<file path="src/rtl/pc_unit.sv">
// Program counter with branch/jump/call/return selection and a circular return-address stack.
// The new PC appears on PC_out one edge after its inputs are sampled; STALL freezes all state and has no handshake.
module pc_unit #(
  parameter int          WIDTH        = 32,
  parameter int          STEP         = 4,
  parameter logic [31:0] RESET_VECTOR = 32'h0,
  parameter int          RAS_DEPTH    = 4
) (
  input  logic             CLK,
  input  logic             RESET,
  input  logic             STALL,
  input  logic             BRANCH_EN,
  input  logic [15:0]      BRANCH_OFFSET,
  input  logic             JUMP_EN,
  input  logic [25:0]      JUMP_TARGET,
  input  logic             CALL,
  input  logic             RET,
  output logic [WIDTH-1:0] PC_out,
  output logic [WIDTH-1:0] PC_PLUS,
  output logic             RAS_EMPTY,
  output logic             RAS_FULL,
  output logic [1:0]       RAS_ERR
);

  localparam int PTR_W = (RAS_DEPTH > 1) ? $clog2(RAS_DEPTH) : 1;
  localparam int CNT_W = $clog2(RAS_DEPTH + 1);
  localparam logic [PTR_W-1:0] PTR_MAX = PTR_W'(RAS_DEPTH - 1);
  localparam logic [CNT_W-1:0] CNT_MAX = CNT_W'(RAS_DEPTH);

  logic [WIDTH-1:0] pc;
  logic [WIDTH-1:0] stack [RAS_DEPTH];
  // ptr is the next write slot; when the stack is full it also addresses the oldest entry
  logic [PTR_W-1:0] ptr;
  logic [CNT_W-1:0] count;
  logic [1:0]       err;

  logic [PTR_W-1:0] ptr_inc;
  logic [PTR_W-1:0] ptr_dec;
  logic [WIDTH-1:0] branch_target;
  logic [WIDTH-1:0] jump_target;

  assign ptr_inc = (ptr == PTR_MAX) ? '0 : ptr + 1'b1;
  assign ptr_dec = (ptr == '0) ? PTR_MAX : ptr - 1'b1;

  assign PC_PLUS       = pc + WIDTH'(STEP);
  assign branch_target = PC_PLUS + {{(WIDTH-18){BRANCH_OFFSET[15]}}, BRANCH_OFFSET, 2'b00};
  assign jump_target   = {PC_PLUS[WIDTH-1:28], JUMP_TARGET, 2'b00};

  assign PC_out    = pc;
  assign RAS_EMPTY = (count == '0);
  assign RAS_FULL  = (count == CNT_MAX);
  assign RAS_ERR   = err;

  always_ff @(posedge CLK) begin
    if (!RESET) begin
      pc    <= WIDTH'(RESET_VECTOR);
      ptr   <= '0;
      count <= '0;
      err   <= 2'b00;
    end else if (!STALL) begin
      if (RET) begin
        if (count != '0) begin
          pc    <= stack[ptr_dec];
          ptr   <= ptr_dec;
          count <= count - 1'b1;
        end else begin
          pc     <= PC_PLUS;
          err[1] <= 1'b1;
        end
      end else if (JUMP_EN) begin
        pc <= jump_target;
        if (CALL) begin
          stack[ptr] <= PC_PLUS;
          ptr        <= ptr_inc;
          if (count == CNT_MAX) begin
            err[0] <= 1'b1;
          end else begin
            count <= count + 1'b1;
          end
        end
      end else if (BRANCH_EN) begin
        pc <= branch_target;
      end else begin
        pc <= PC_PLUS;
      end
    end
  end

endmodule

</file>
<file path="config.mk">
export PLATFORM = ihp-sg13g2
export DESIGN_NAME = pc_unit
export DESIGN_NICKNAME = d
export VERILOG_FILES = /design/src/rtl/pc_unit.sv
export SDC_FILE = /design/constraint.sdc
export NUM_CORES = 1
export LEC_CHECK = 0
export ABC_AREA = 1
export BUFFER_PORTS_ARGS = -buffer_cell sg13g2_buf_4
export CAP_MARGIN = 15
export CORE_ASPECT_RATIO = 1.75
export CORE_MARGIN = 20
export CORE_UTILIZATION = 53
export CTS_CLUSTER_SIZE = 6
export DETAILED_ROUTE_END_ITERATION = 10
export GPL_TIMING_DRIVEN = 0
export PLACE_DENSITY = 0.86
export SYNTH_ARGS = -nofsm -noshare
export SYNTH_HDL_FRONTEND = slang
export SYNTH_SLANG_ARGS = --single-unit
</file>
<file path="constraint.sdc">
create_clock -name CLK -period 3.1 [get_ports CLK]
set_input_delay 0.155 -clock CLK [delete_from_list [all_inputs] [get_ports CLK]]
set_output_delay 0.155 -clock CLK [all_outputs]
set_load 0.03 [all_outputs]
</file>
==> flow_summary.json, run 1 <==
{
  "status": "finished, violations left",
  "violations": "fanout limit, setup timing",
  "finClkSkew_ns": 0.007522,
  "grt_pass1_wl_mm": 73.65,
  "crit_top_cell": "nand2_2",
  "path_class": "reg2reg",
  "metal4_length_mm": 7.425,
  "place_inst": 1555,
  "drt-metal2-wl_mm": 24.68,
  "required_ns": 3.35,
  "finalSetupViolCount": 17,
  "rsz0062_at_grt": "true",
  "final_util_pct": 73.97,
  "min_path_cells": 4,
  "taps": 0,
  "core_mm2": 0.03184,
  "place_ws_ns": -0.6402,
  "port_buffers": 113,
  "grt_start_max_net_pins": 17,
  "antenna_left": 0,
  "ys_warn_count": 1,
  "drt_wl_total_mm": 50.75,
  "cp_max_fo": 8,
  "cts_tree": "done",
  "dieWidth_um": 176.2,
  "fmax_ghz": 0.2919,
  "cpMaxStageDelayCell": "dfrbpq_2",
  "timing.final.crit_share_pct": 110.5,
  "cts_max_level": 5,
  "worstHoldStart": "RESET",
  "drt_pre_antenna_iters": 5,
  "max_slew.worst_pin.slew_ns": 0.3565,
  "setup_ws_ns": -0.3261,
  "start_util_pct": 54.03,
  "synth_area_mm2": 0.01720,
  "reg2reg_setup_slack_ns": -0.33,
  "start_kind": "register",
  "yosys-top-cells-area": "dfrbpq_1, a21oi_1, nor2_1",
  "cpPeakStageDelay_ns": 0.20,
  "final_common_cell": "buf_1",
  "cp.arrival_ns": 3.67,
  "p_leak_uw": 0.7005,
  "final_max_slew_viol_count": 0,
  "grt_antenna_before_repair": 0,
  "hold_class": "in2reg",
  "dieArea_mm2": 0.04903,
  "routed_via_density": 6.476,
  "n_antenna_cell": 0,
  "syn2layout_area_growth_pct": 36.90,
  "maxCapViolCount": 0,
  "chipHeight_um": 278.3,
  "clk_latency_ns": 0.37,
  "cts_inserted_buffers": 49,
  "cts_max_path_buffers": 3,
  "metal3_length_mm": 18.49,
  "instances_no_fill": 1710,
  "r2r_start": "PC_out[2]",
  "clk_pin_slew_ns": 0.03,
  "vias": 11074,
  "power_uw": 6788,
  "ys_ff_latch": 167,
  "ys_seq_area_share_pct": 47.57,
  "cts-root-buf": "buf_8",
  "io_pins": 117,
  "synth_top_area_share_pct": 47.57,
  "place.gp.congestion": 0.5217,
  "yosys.cell_types.count": 29,
  "syn_avg_cell_area_um2": 14.37,
  "powerDensity_mw_per_mm2": 288.3,
  "drive_above_1_share_pct": 17.54,
  "ir_worst_vdd_mv": 7.866,
  "worstReg2RegEnd": "PC_out[30]",
  "dp_hpwl_mm": 36.13,
  "post-route-min-period_ns": 3.426,
  "grt_util_all_layers_pct": 13.31,
  "tns_ns": -3.311,
  "final_cell_mix": "buf_1, a21oi_1, nor2_1, tiehi, dfrbpq_1",
  "drv_fanout": 1,
  "rr_worst_depth": 36,
  "fin_nets": 1754,
  "worstHoldEndpoint": "PC_out[7]",
  "synth_top_area_cell": "dfrbpq_1",
  "wl_per_cell_um": 29.68,
  "clock-sinks": 167,
  "finalHoldViolCount": 0,
  "first_iter_violations": 1046,
  "synthCells": 1197,
  "grt_overflow": 0,
  "drc": 0,
  "rows": 62,
  "grt_pass1_vias": 10103,
  "relSlewSlack_pct": 85.78,
  "cp-end-kind": "register"
}
==> critical path: cells and delay by family, from the launching register on <==
kind | cells | cell delay [ns]
DFF | 1 | 0.20
buffers and inverters | 7 | 0.56
xor gates and xnor gates | 2 | 0.22
AOI/OAI and AO/OA | 2 | 0.18
and+or+nand+nor | 25 | 2.12
==> synth_stat cells <==
| cell type | number |
|---|---|
| nor3_1 | 2 |
| inv_2 | 4 |
| and2_1 | 13 |
| buf_4 | 2 |
| nand3_1 | 21 |
| nor2b_2 | 1 |
| buf_2 | 1 |
| buf_1 | 78 |
| nor2b_1 | 33 |
| a21oi_1 | 223 |
| buf_8 | 3 |
| xnor2_1 | 32 |
| dfrbpq_1 | 167 |
| o21ai_1 | 53 |
| nand4_1 | 2 |
| tiehi | 1 |
| nor4_1 | 24 |
| inv_1 | 97 |
| a21o_1 | 2 |
| nand2_1 | 102 |
| a221oi_1 | 30 |
| nor2_2 | 13 |
| nand2_2 | 17 |
| nand2b_1 | 14 |
| xor2_1 | 12 |
| and3_1 | 1 |
| a22oi_1 | 64 |
| nor2_1 | 184 |
| nor3_2 | 1 |
==> cells by family after synthesis <==
kind of cell | count (synthesis) | share of synthesized area (%)
simple gates | 428 | 20.23
other cells | 1 | 0.04220
buf+inv | 185 | 7.163
xor+xnor | 44 | 3.714
flops | 167 | 47.57
compound gates | 372 | 21.28
==> registers in the layout, indices dropped and copies added, names as in the netlist <==
signal / count
PC_out: 32
RAS_ERR: 2
ptr: 2
count: 3
stack: 128
==> how the worst max path moves through the flow <==
stage / from / endpoint / cells past startpoint
after global placement: PC_out[3] / PC_out[29] / 36
final: PC_out[2] / PC_out[30] / 36
after floorplan: PC_out[3] / PC_out[31] / 33
after detailed placement: PC_out[3] / PC_out[29] / 36
after CTS: PC_out[4] / PC_out[31] / 39
after global routing: PC_out[2] / PC_out[31] / 38
==> timing repair <==
action / CTS / global route
resized for setup: 55 / 78
setup buffers: 52 / 59
pin swaps: 16 / 55
hold buffers: 0 / 0
endpoints found under the setup margin: 32 / 37
==> report_power, final <==
group	total [µW]	switching (µW)	internal [µW]
sequential	3510	136	3370
clock	2280	746	1540
combinational	996	596	400
==> through the flow <==
stage | hold WS, ns | instance area [µm²]
global route | 0.05610 | 23550
detailed placement | 0.2934 | 20620
floorplan | 0.2755 | 18410
finish | 0.06658 | 23550
global placement | 0.2901 | 20050
CTS | 0.03168 | 22740
==> cell type report <==
| class | instances | area (µm²) |
|---|---|---|
| fill | 1380 | 8288 |
| inverter | 101 | 613.3 |
| clock buffer | 49 | 1504 |
| multi-input combinational | 844 | 8021 |
| clock inverter | 7 | 38.10 |
| sequential | 167 | 8187 |
| buffer | 79 | 607.8 |
| tie | 167 | 1212 |
| timing repair buffer | 296 | 3364 |
==> routing by layer <==
metal | vias to the layer above | part of all wire [%] | track usage (%)
Metal3 | 937 | 36 | 16.92
Metal1 | 5049 | - | -
Metal2 | 5062 | 49 | 36.50
Metal4 | 26 | 15 | 2.458
Metal5 | - | 0.31 | 0
Power figures use the tool's default switching activity.
==> run 2, diff against run 1 <==
--- a/config.mk
+++ b/config.mk
@@ -8,7 +8,7 @@
 export ABC_AREA = 1
 export BUFFER_PORTS_ARGS = -buffer_cell sg13g2_buf_4
 export CAP_MARGIN = 15
-export CORE_ASPECT_RATIO = 1.75
+export CORE_ASPECT_RATIO = 0.8
 export CORE_MARGIN = 20
 export CORE_UTILIZATION = 53
 export CTS_CLUSTER_SIZE = 6
==> run 2 against run 1 <==
Compared with the run above:
- the flow still finishes with violations (fanout limit, setup timing)
- via count rose by 4.9%
- total power increased by 1.8%
- worst hold slack lost 0.012 ns
- utilization up 3.5 points
- register-to-register slack worse by 0.19 ns
- critical path type unchanged
- critical endpoint is now PC_out[31]
- largest cell class unchanged
- highest routed layer unchanged
==> flow_summary.json, run 2 (same netlist as run 1, synthesis figures left out) <==
{
  "cp.arrival_ns": 3.85,
  "violations": "fanout limit, setup timing",
  "hold_buffers": 0,
  "grt_overflow": 0,
  "finalSetupViolCount": 26,
  "relSlewSlack_pct": 85.87,
  "cpPeakStageDelay_ns": 0.19,
  "port_buffers": 113,
  "wl_per_cell_um": 31.72,
  "maxCapViolCount": 0,
  "finClkSkew_ns": 0.007597,
  "status": "finished, violations left",
  "cts_tree": "done",
  "min_path_cells": 4,
  "drv_fanout": 1,
  "max_slew.worst_pin.slew_ns": 0.3542,
  "post-route-min-period_ns": 3.616,
  "final_cell_mix": "buf_1, a21oi_1, nor2_1, tiehi, dfrbpq_1",
  "clk_latency_ns": 0.37,
  "crit_top_cell": "nand2_2",
  "drt_pre_antenna_iters": 5,
  "seqPwrFrac_pct": 50.9,
  "rows": 41,
  "fin_hold_ws_ns": 0.05462,
  "cts-root-buf": "buf_8",
  "vias": 11613,
  "fmax_ghz": 0.2766,
  "clock-sinks": 167,
  "rsz0062_at_grt": "true",
  "syn2layout_area_growth_pct": 40.34,
  "final_util_pct": 77.44,
  "dp_hpwl_mm": 35.78,
  "final_max_slew_viol_count": 0,
  "setup_ws_ns": -0.5157,
  "first_iter_violations": 1157,
  "ir_worst_vdd_mv": 4.199,
  "cts_max_path_buffers": 3,
  "cts_max_level": 5,
  "required_ns": 3.33,
  "design_area_mm2": 0.02414,
  "dieArea_mm2": 0.04856,
  "powerDensity_mw_per_mm2": 286.4,
  "final_common_cell": "buf_1",
  "grt_start_max_net_pins": 17,
  "io_pins": 117,
  "path_class": "reg2reg",
  "start_kind": "register",
  "largest_reg_flops": 128,
  "clk_pin_slew_ns": 0.03,
  "grt_util_all_layers_pct": 13.15,
  "n_antenna_cell": 0,
  "hold_class": "in2reg",
  "taps": 0,
  "dieWidth_um": 241.4,
  "metal4_length_mm": 7.239,
  "p_comb_share_pct": 15.6,
  "cpMaxStageDelayCell": "dfrbpq_2",
  "netSwitchingFraction_pct": 22.72,
  "drc": 0,
  "metal3_length_mm": 22.75,
  "cp_max_fo": 3,
  "antenna_left": 0,
  "p_switching_uw": 1571,
  "drive_above_1_share_pct": 18.76,
  "p_leak_uw": 0.6485,
  "grt_pass1_wl_mm": 72.76,
  "timing.final.crit_share_pct": 116.6,
  "routed_via_density": 6.602,
  "fin_nets": 1803,
  "grt_antenna_before_repair": 0,
  "cts_inserted_buffers": 49,
  "postPlaceCellArea_mm2": 0.02062,
  "core_mm2": 0.03117,
  "top_register": "stack",
  "power_uw": 6912,
  "start_util_pct": 55.18,
  "rr_worst_depth": 39,
  "p_clk_share_pct": 33.5,
  "drt-metal2-wl_mm": 25.48,
  "finalHoldViolCount": 0,
  "p_int_uw": 5341,
  "drt_wl_total_mm": 55.79,
  "place.gp.congestion": 0.5093,
  "chipHeight_um": 201.1,
  "cp-end-kind": "register",
  "grt_pass1_vias": 9920
}
-- run 2: routing by layer --
metal | track usage [%] | vias to the layer above | part of all wire, %
Metal5 | 0 | - | 0.58
Metal4 | 1.160 | 44 | 13
Metal3 | 20.93 | 1049 | 41
Metal2 | 31.96 | 5359 | 46
Metal1 | - | 5161 | -
-- run 2: metrics by stage --
stage	TNS (ns)	std cells	setup slack, ns
after detailed placement	-6.544	1555	-0.7287
after global routing	-13.74	1759	-0.7657
final	-7.044	1759	-0.5157
after floorplan	0	1363	0.004112
after CTS	-1.462	1670	-0.2114
after global placement	-2.300	1476	-0.4108
-- run 2: layout make-up --
class	instances	area, µm²
Sequential cell	167	8187
Multi-Input combinational cell	844	8069
Fill cell	1212	7031
Timing Repair Buffer	345	3881
Clock buffer	49	1504
Tie cell	167	1212
Inverter	101	638.7
Buffer	79	609.6
Clock inverter	7	38.10
-- run 2: worst max-delay path: cells and delay by family (launching register included) --
kind / cells / cell delay [ns]
and+or+nand+nor: 33 / 2.73
xor gates and xnor gates: 1 / 0.15
AOI/OAI and AO/OA: 1 / 0.11
buffers and inverters: 4 / 0.28
DFF: 1 / 0.19
-- run 2: path summary, 6_finish.rpt --
check,startpoint,end,slack (ns)
setup / recovery,PC_out[2],PC_out[31],-0.52
hold reg to reg,RAS_ERR[0],RAS_ERR[0],0.30
hold / removal,RESET,PC_out[7],0.05
setup reg to reg,PC_out[2],PC_out[31],-0.52
-- run 2: power by group through the flow --
| stage | registers, µW | clock network (µW) | logic, µW |
|---|---|---|---|
| final | 3520 | 2320 | 1080 |
| after global routing | 3530 | 2390 | 1150 |
| after CTS | 3500 | 2270 | 910 |
| after detailed placement | 3510 | 0 | 856 |
| after global placement | 3500 | 0 | 797 |
| after floorplan | 3510 | 0 | 529 |
-- run 2: what timing repair did --
item | CTS | global route
resized for setup | 63 | 117
setup buffers | 60 | 105
endpoints found under the setup margin | 34 | 40
pin swaps | 24 | 65
==> run 3, diff against run 2 <==
--- a/config.mk
+++ b/config.mk
@@ -5,12 +5,11 @@
 export SDC_FILE = /design/constraint.sdc
 export NUM_CORES = 1
 export LEC_CHECK = 0
-export ABC_AREA = 1
 export BUFFER_PORTS_ARGS = -buffer_cell sg13g2_buf_4
 export CAP_MARGIN = 15
 export CORE_ASPECT_RATIO = 0.8
 export CORE_MARGIN = 20
-export CORE_UTILIZATION = 53
+export CORE_UTILIZATION = 54
 export CTS_CLUSTER_SIZE = 6
 export DETAILED_ROUTE_END_ITERATION = 10
 export GPL_TIMING_DRIVEN = 0
==> run 3 against run 2 <==
Compared with the run above:
- the flow finishes with violations (fanout limit)
- sequential share of layout area grew 0.32 points
- critical path depth decreased by 20
- fmax rose by 23%
- first-iteration DRC count decreased by 4.1%
- clock power about the same
- combinational power decreased by 5%
- die area grew 6.9%
- area after synthesis is 11% higher
- sequential power is 1% lower
- cell count down 7.9%
- clock skew increased by 0.0046 ns
- global-route usage about the same
- critical endpoint is now PC_out[21]
==> flow_summary.json, run 3 <==
{
  "core_mm2": 0.03402,
  "synth_top_area_share_pct": 43.03,
  "required_ns": 3.34,
  "ys_ff_latch": 167,
  "powerDensity_mw_per_mm2": 283.6,
  "max_slew.worst_pin.slew_ns": 0.5359,
  "cp-end-kind": "register",
  "yosysMostFrequentCell": "nor2_1",
  "dieArea_mm2": 0.05192,
  "rows": 43,
  "drive_above_1_share_pct": 11.85,
  "post-route-min-period_ns": 2.943,
  "fin_nets": 1664,
  "ys.flop_type": "dfrbpq_1",
  "clk_latency_ns": 0.37,
  "top_register": "stack",
  "syn_avg_cell_area_um2": 15.69,
  "cts-root-buf": "buf_8",
  "yosys-top-cells-area": "dfrbpq_1, a21oi_1, nor2_1",
  "chipHeight_um": 207.8,
  "clock-sinks": 167,
  "rsz0062_at_grt": "false",
  "finalHoldViolCount": 0,
  "grt_pass1_vias": 10561,
  "final_common_cell": "buf_1",
  "vias": 11016,
  "grt_start_max_net_pins": 17,
  "startpoint": "PC_out[10]",
  "io_pins": 117,
  "synthCells": 1212,
  "tns_ns": 0,
  "ys_seq_area_share_pct": 43.03,
  "n_antenna_cell": 0,
  "ys_warn_count": 1,
  "drt_wl_total_mm": 52.87,
  "path_cells": "buf_8 > buf_1 > and4_1 > and4_1 > and2_1 > xnor2_1 > buf_2 > buf_1 > inv_1 > nor2_1 > nor3_2 > a221oi_1 > buf_2 > buf_8 > buf_4 > or3_1 > a21oi_1 > a221oi_1 > a21oi_1",
  "place.gp.congestion": 0.4970,
  "largest_reg_flops": 128,
  "status": "finished, violations left",
  "rr_worst_depth": 19,
  "grt_overflow": 0,
  "fin_hold_ws_ns": 0.07664,
  "relSlewSlack_pct": 78.63,
  "drv_fanout": 1,
  "maxCapViolCount": 0,
  "drt-metal2-wl_mm": 24.18,
  "worstReg2RegEnd": "PC_out[21]",
  "path_class": "reg2reg",
  "p_leak_uw": 0.8066,
  "final_max_slew_viol_count": 0,
  "metal3_length_mm": 23.39,
  "routed_via_density": 6.800,
  "antenna_left": 0,
  "syn2layout_area_growth_pct": 25.72,
  "drt_pre_antenna_iters": 5,
  "start_util_pct": 55.90,
  "cts_inserted_buffers": 49,
  "final_cell_mix": "buf_1, nor2_1, a21oi_1, tiehi, dfrbpq_1",
  "cts_tree": "done",
  "synth_top_area_cell": "dfrbpq_1",
  "reg2reg_setup_slack_ns": 0.16,
  "violations": "fanout limit",
  "hold_class": "in2reg",
  "cts_max_level": 5,
  "grt_util_all_layers_pct": 13.17,
  "first_iter_violations": 1110,
  "grt_pass1_wl_mm": 77.95,
  "grt_antenna_before_repair": 0,
  "r2r_start": "PC_out[10]",
  "worstHoldEndpoint": "PC_out[2]",
  "ir_worst_vdd_mv": 4.200,
  "worstHoldStart": "JUMP_TARGET[0]",
  "drc": 0,
  "port_buffers": 103,
  "cp_max_fo": 8,
  "cpPeakStageDelay_ns": 0.22,
  "dp_hpwl_mm": 40.72,
  "start_kind": "register",
  "finClkSkew_ns": 0.01220,
  "clk_pin_slew_ns": 0.03,
  "finalSetupViolCount": 0,
  "yosys.cell_types.count": 35,
  "synth_area_mm2": 0.01901,
  "cpMaxStageDelayCell": "and4_1",
  "synthTopCellsByCount": "nor2_1, a21oi_1, dfrbpq_1",
  "min_path_cells": 3,
  "cts_max_path_buffers": 3,
  "wl_per_cell_um": 32.64,
  "metal4_length_mm": 5.131,
  "timing.final.crit_share_pct": 94.94,
  "taps": 0,
  "cp.arrival_ns": 3.18,
  "hold_buffers": 0,
  "dieWidth_um": 249.8,
  "fmax_ghz": 0.3398
}
[run 3: cell count changes in the layout (fill, tap and decap cells not counted), sizes merged, moves of 13 or more]
cell   delta
mux4     +32
inv      -45
nor2     -13
buf     -108
nor2b    -20
a22oi    -46
a21oi    -47
o21ai    +28
nor3     +21
nand4    +14
nand2    -68
a21o     +16
mux2     +28
[run 3: repair_timing]
item,CTS,global route
pin swaps,2,8
gates resized for setup,5,8
setup endpoints to repair,9,13
setup buffers,1,4
[run 3: metal layers]
metal / vias up / share of wire (%) / global-route usage (%)
Metal5: - / 0.32 / 0
Metal4: 27 / 9.7 / 1.275
Metal3: 762 / 44 / 20.86
Metal2: 5149 / 46 / 31.94
Metal1: 5078 / - / -
[run 3: worst max-delay path by stage]
stage	end	cells after the start
2_1_floorplan	PC_out[28]	15
3_3_place_gp	PC_out[28]	15
3_5_place_dp	PC_out[21]	23
4_1_cts	PC_out[21]	23
5_1_grt	PC_out[31]	16
6_report	PC_out[21]	19
[run 3: layout make-up]
| cell class | count | area [µm²] |
|---|---|---|
| Sequential cell | 167 | 8183 |
| Inverter | 56 | 310.3 |
| Clock inverter | 7 | 38.10 |
| Fill cell | 1506 | 10110 |
| Tie cell | 167 | 1212 |
| Buffer | 129 | 1080 |
| Timing Repair Buffer | 187 | 2132 |
| Clock buffer | 49 | 1504 |
| Multi-Input combinational cell | 858 | 9446 |
[run 3: kinds of logic after synthesis]
| kind of cell | count (synthesis) | synth area share (%) |
|---|---|---|
| xor gates and xnor gates | 53 | 4.046 |
| buffers and inverters | 186 | 7.338 |
| AOI/OAI and AO/OA | 333 | 17.55 |
| muxes | 60 | 9.084 |
| other | 1 | 0.03817 |
| DFF | 167 | 43.03 |
| and+or+nand+nor | 412 | 18.91 |
[run 3: critical path, delay by kind of cell (launching register included)]
family | cells | cell delay, ns
DFF | 1 | 0.21
and+or+nand+nor | 6 | 0.82
xor gates and xnor gates | 1 | 0.10
AOI/OAI and AO/OA | 4 | 0.59
buffers and inverters | 8 | 1.09
[run 3: metrics by stage]
step	instance area (µm²)	cells	power, µW	setup slack [ns]	util [%]
after floorplan	20220	1378	4093	0.5398	-
after global placement	21710	1481	4379	0.2648	63.84
after detailed placement	22290	1560	4456	-0.3212	65.52
after CTS	23850	1617	6724	0.008433	70.11
after global routing	23900	1620	6945	0.007030	70.27
final	23900	1620	6780	0.1569	70.27
[run 3: report_power, final]
| group | total, µW | switching, µW | internal, µW |
|---|---|---|---|
| sequential | 3470 | 124 | 3340 |
| combinational | 1030 | 599 | 426 |
| clock | 2290 | 752 | 1540 |
| total | 6780 | 1470 | 5300 |
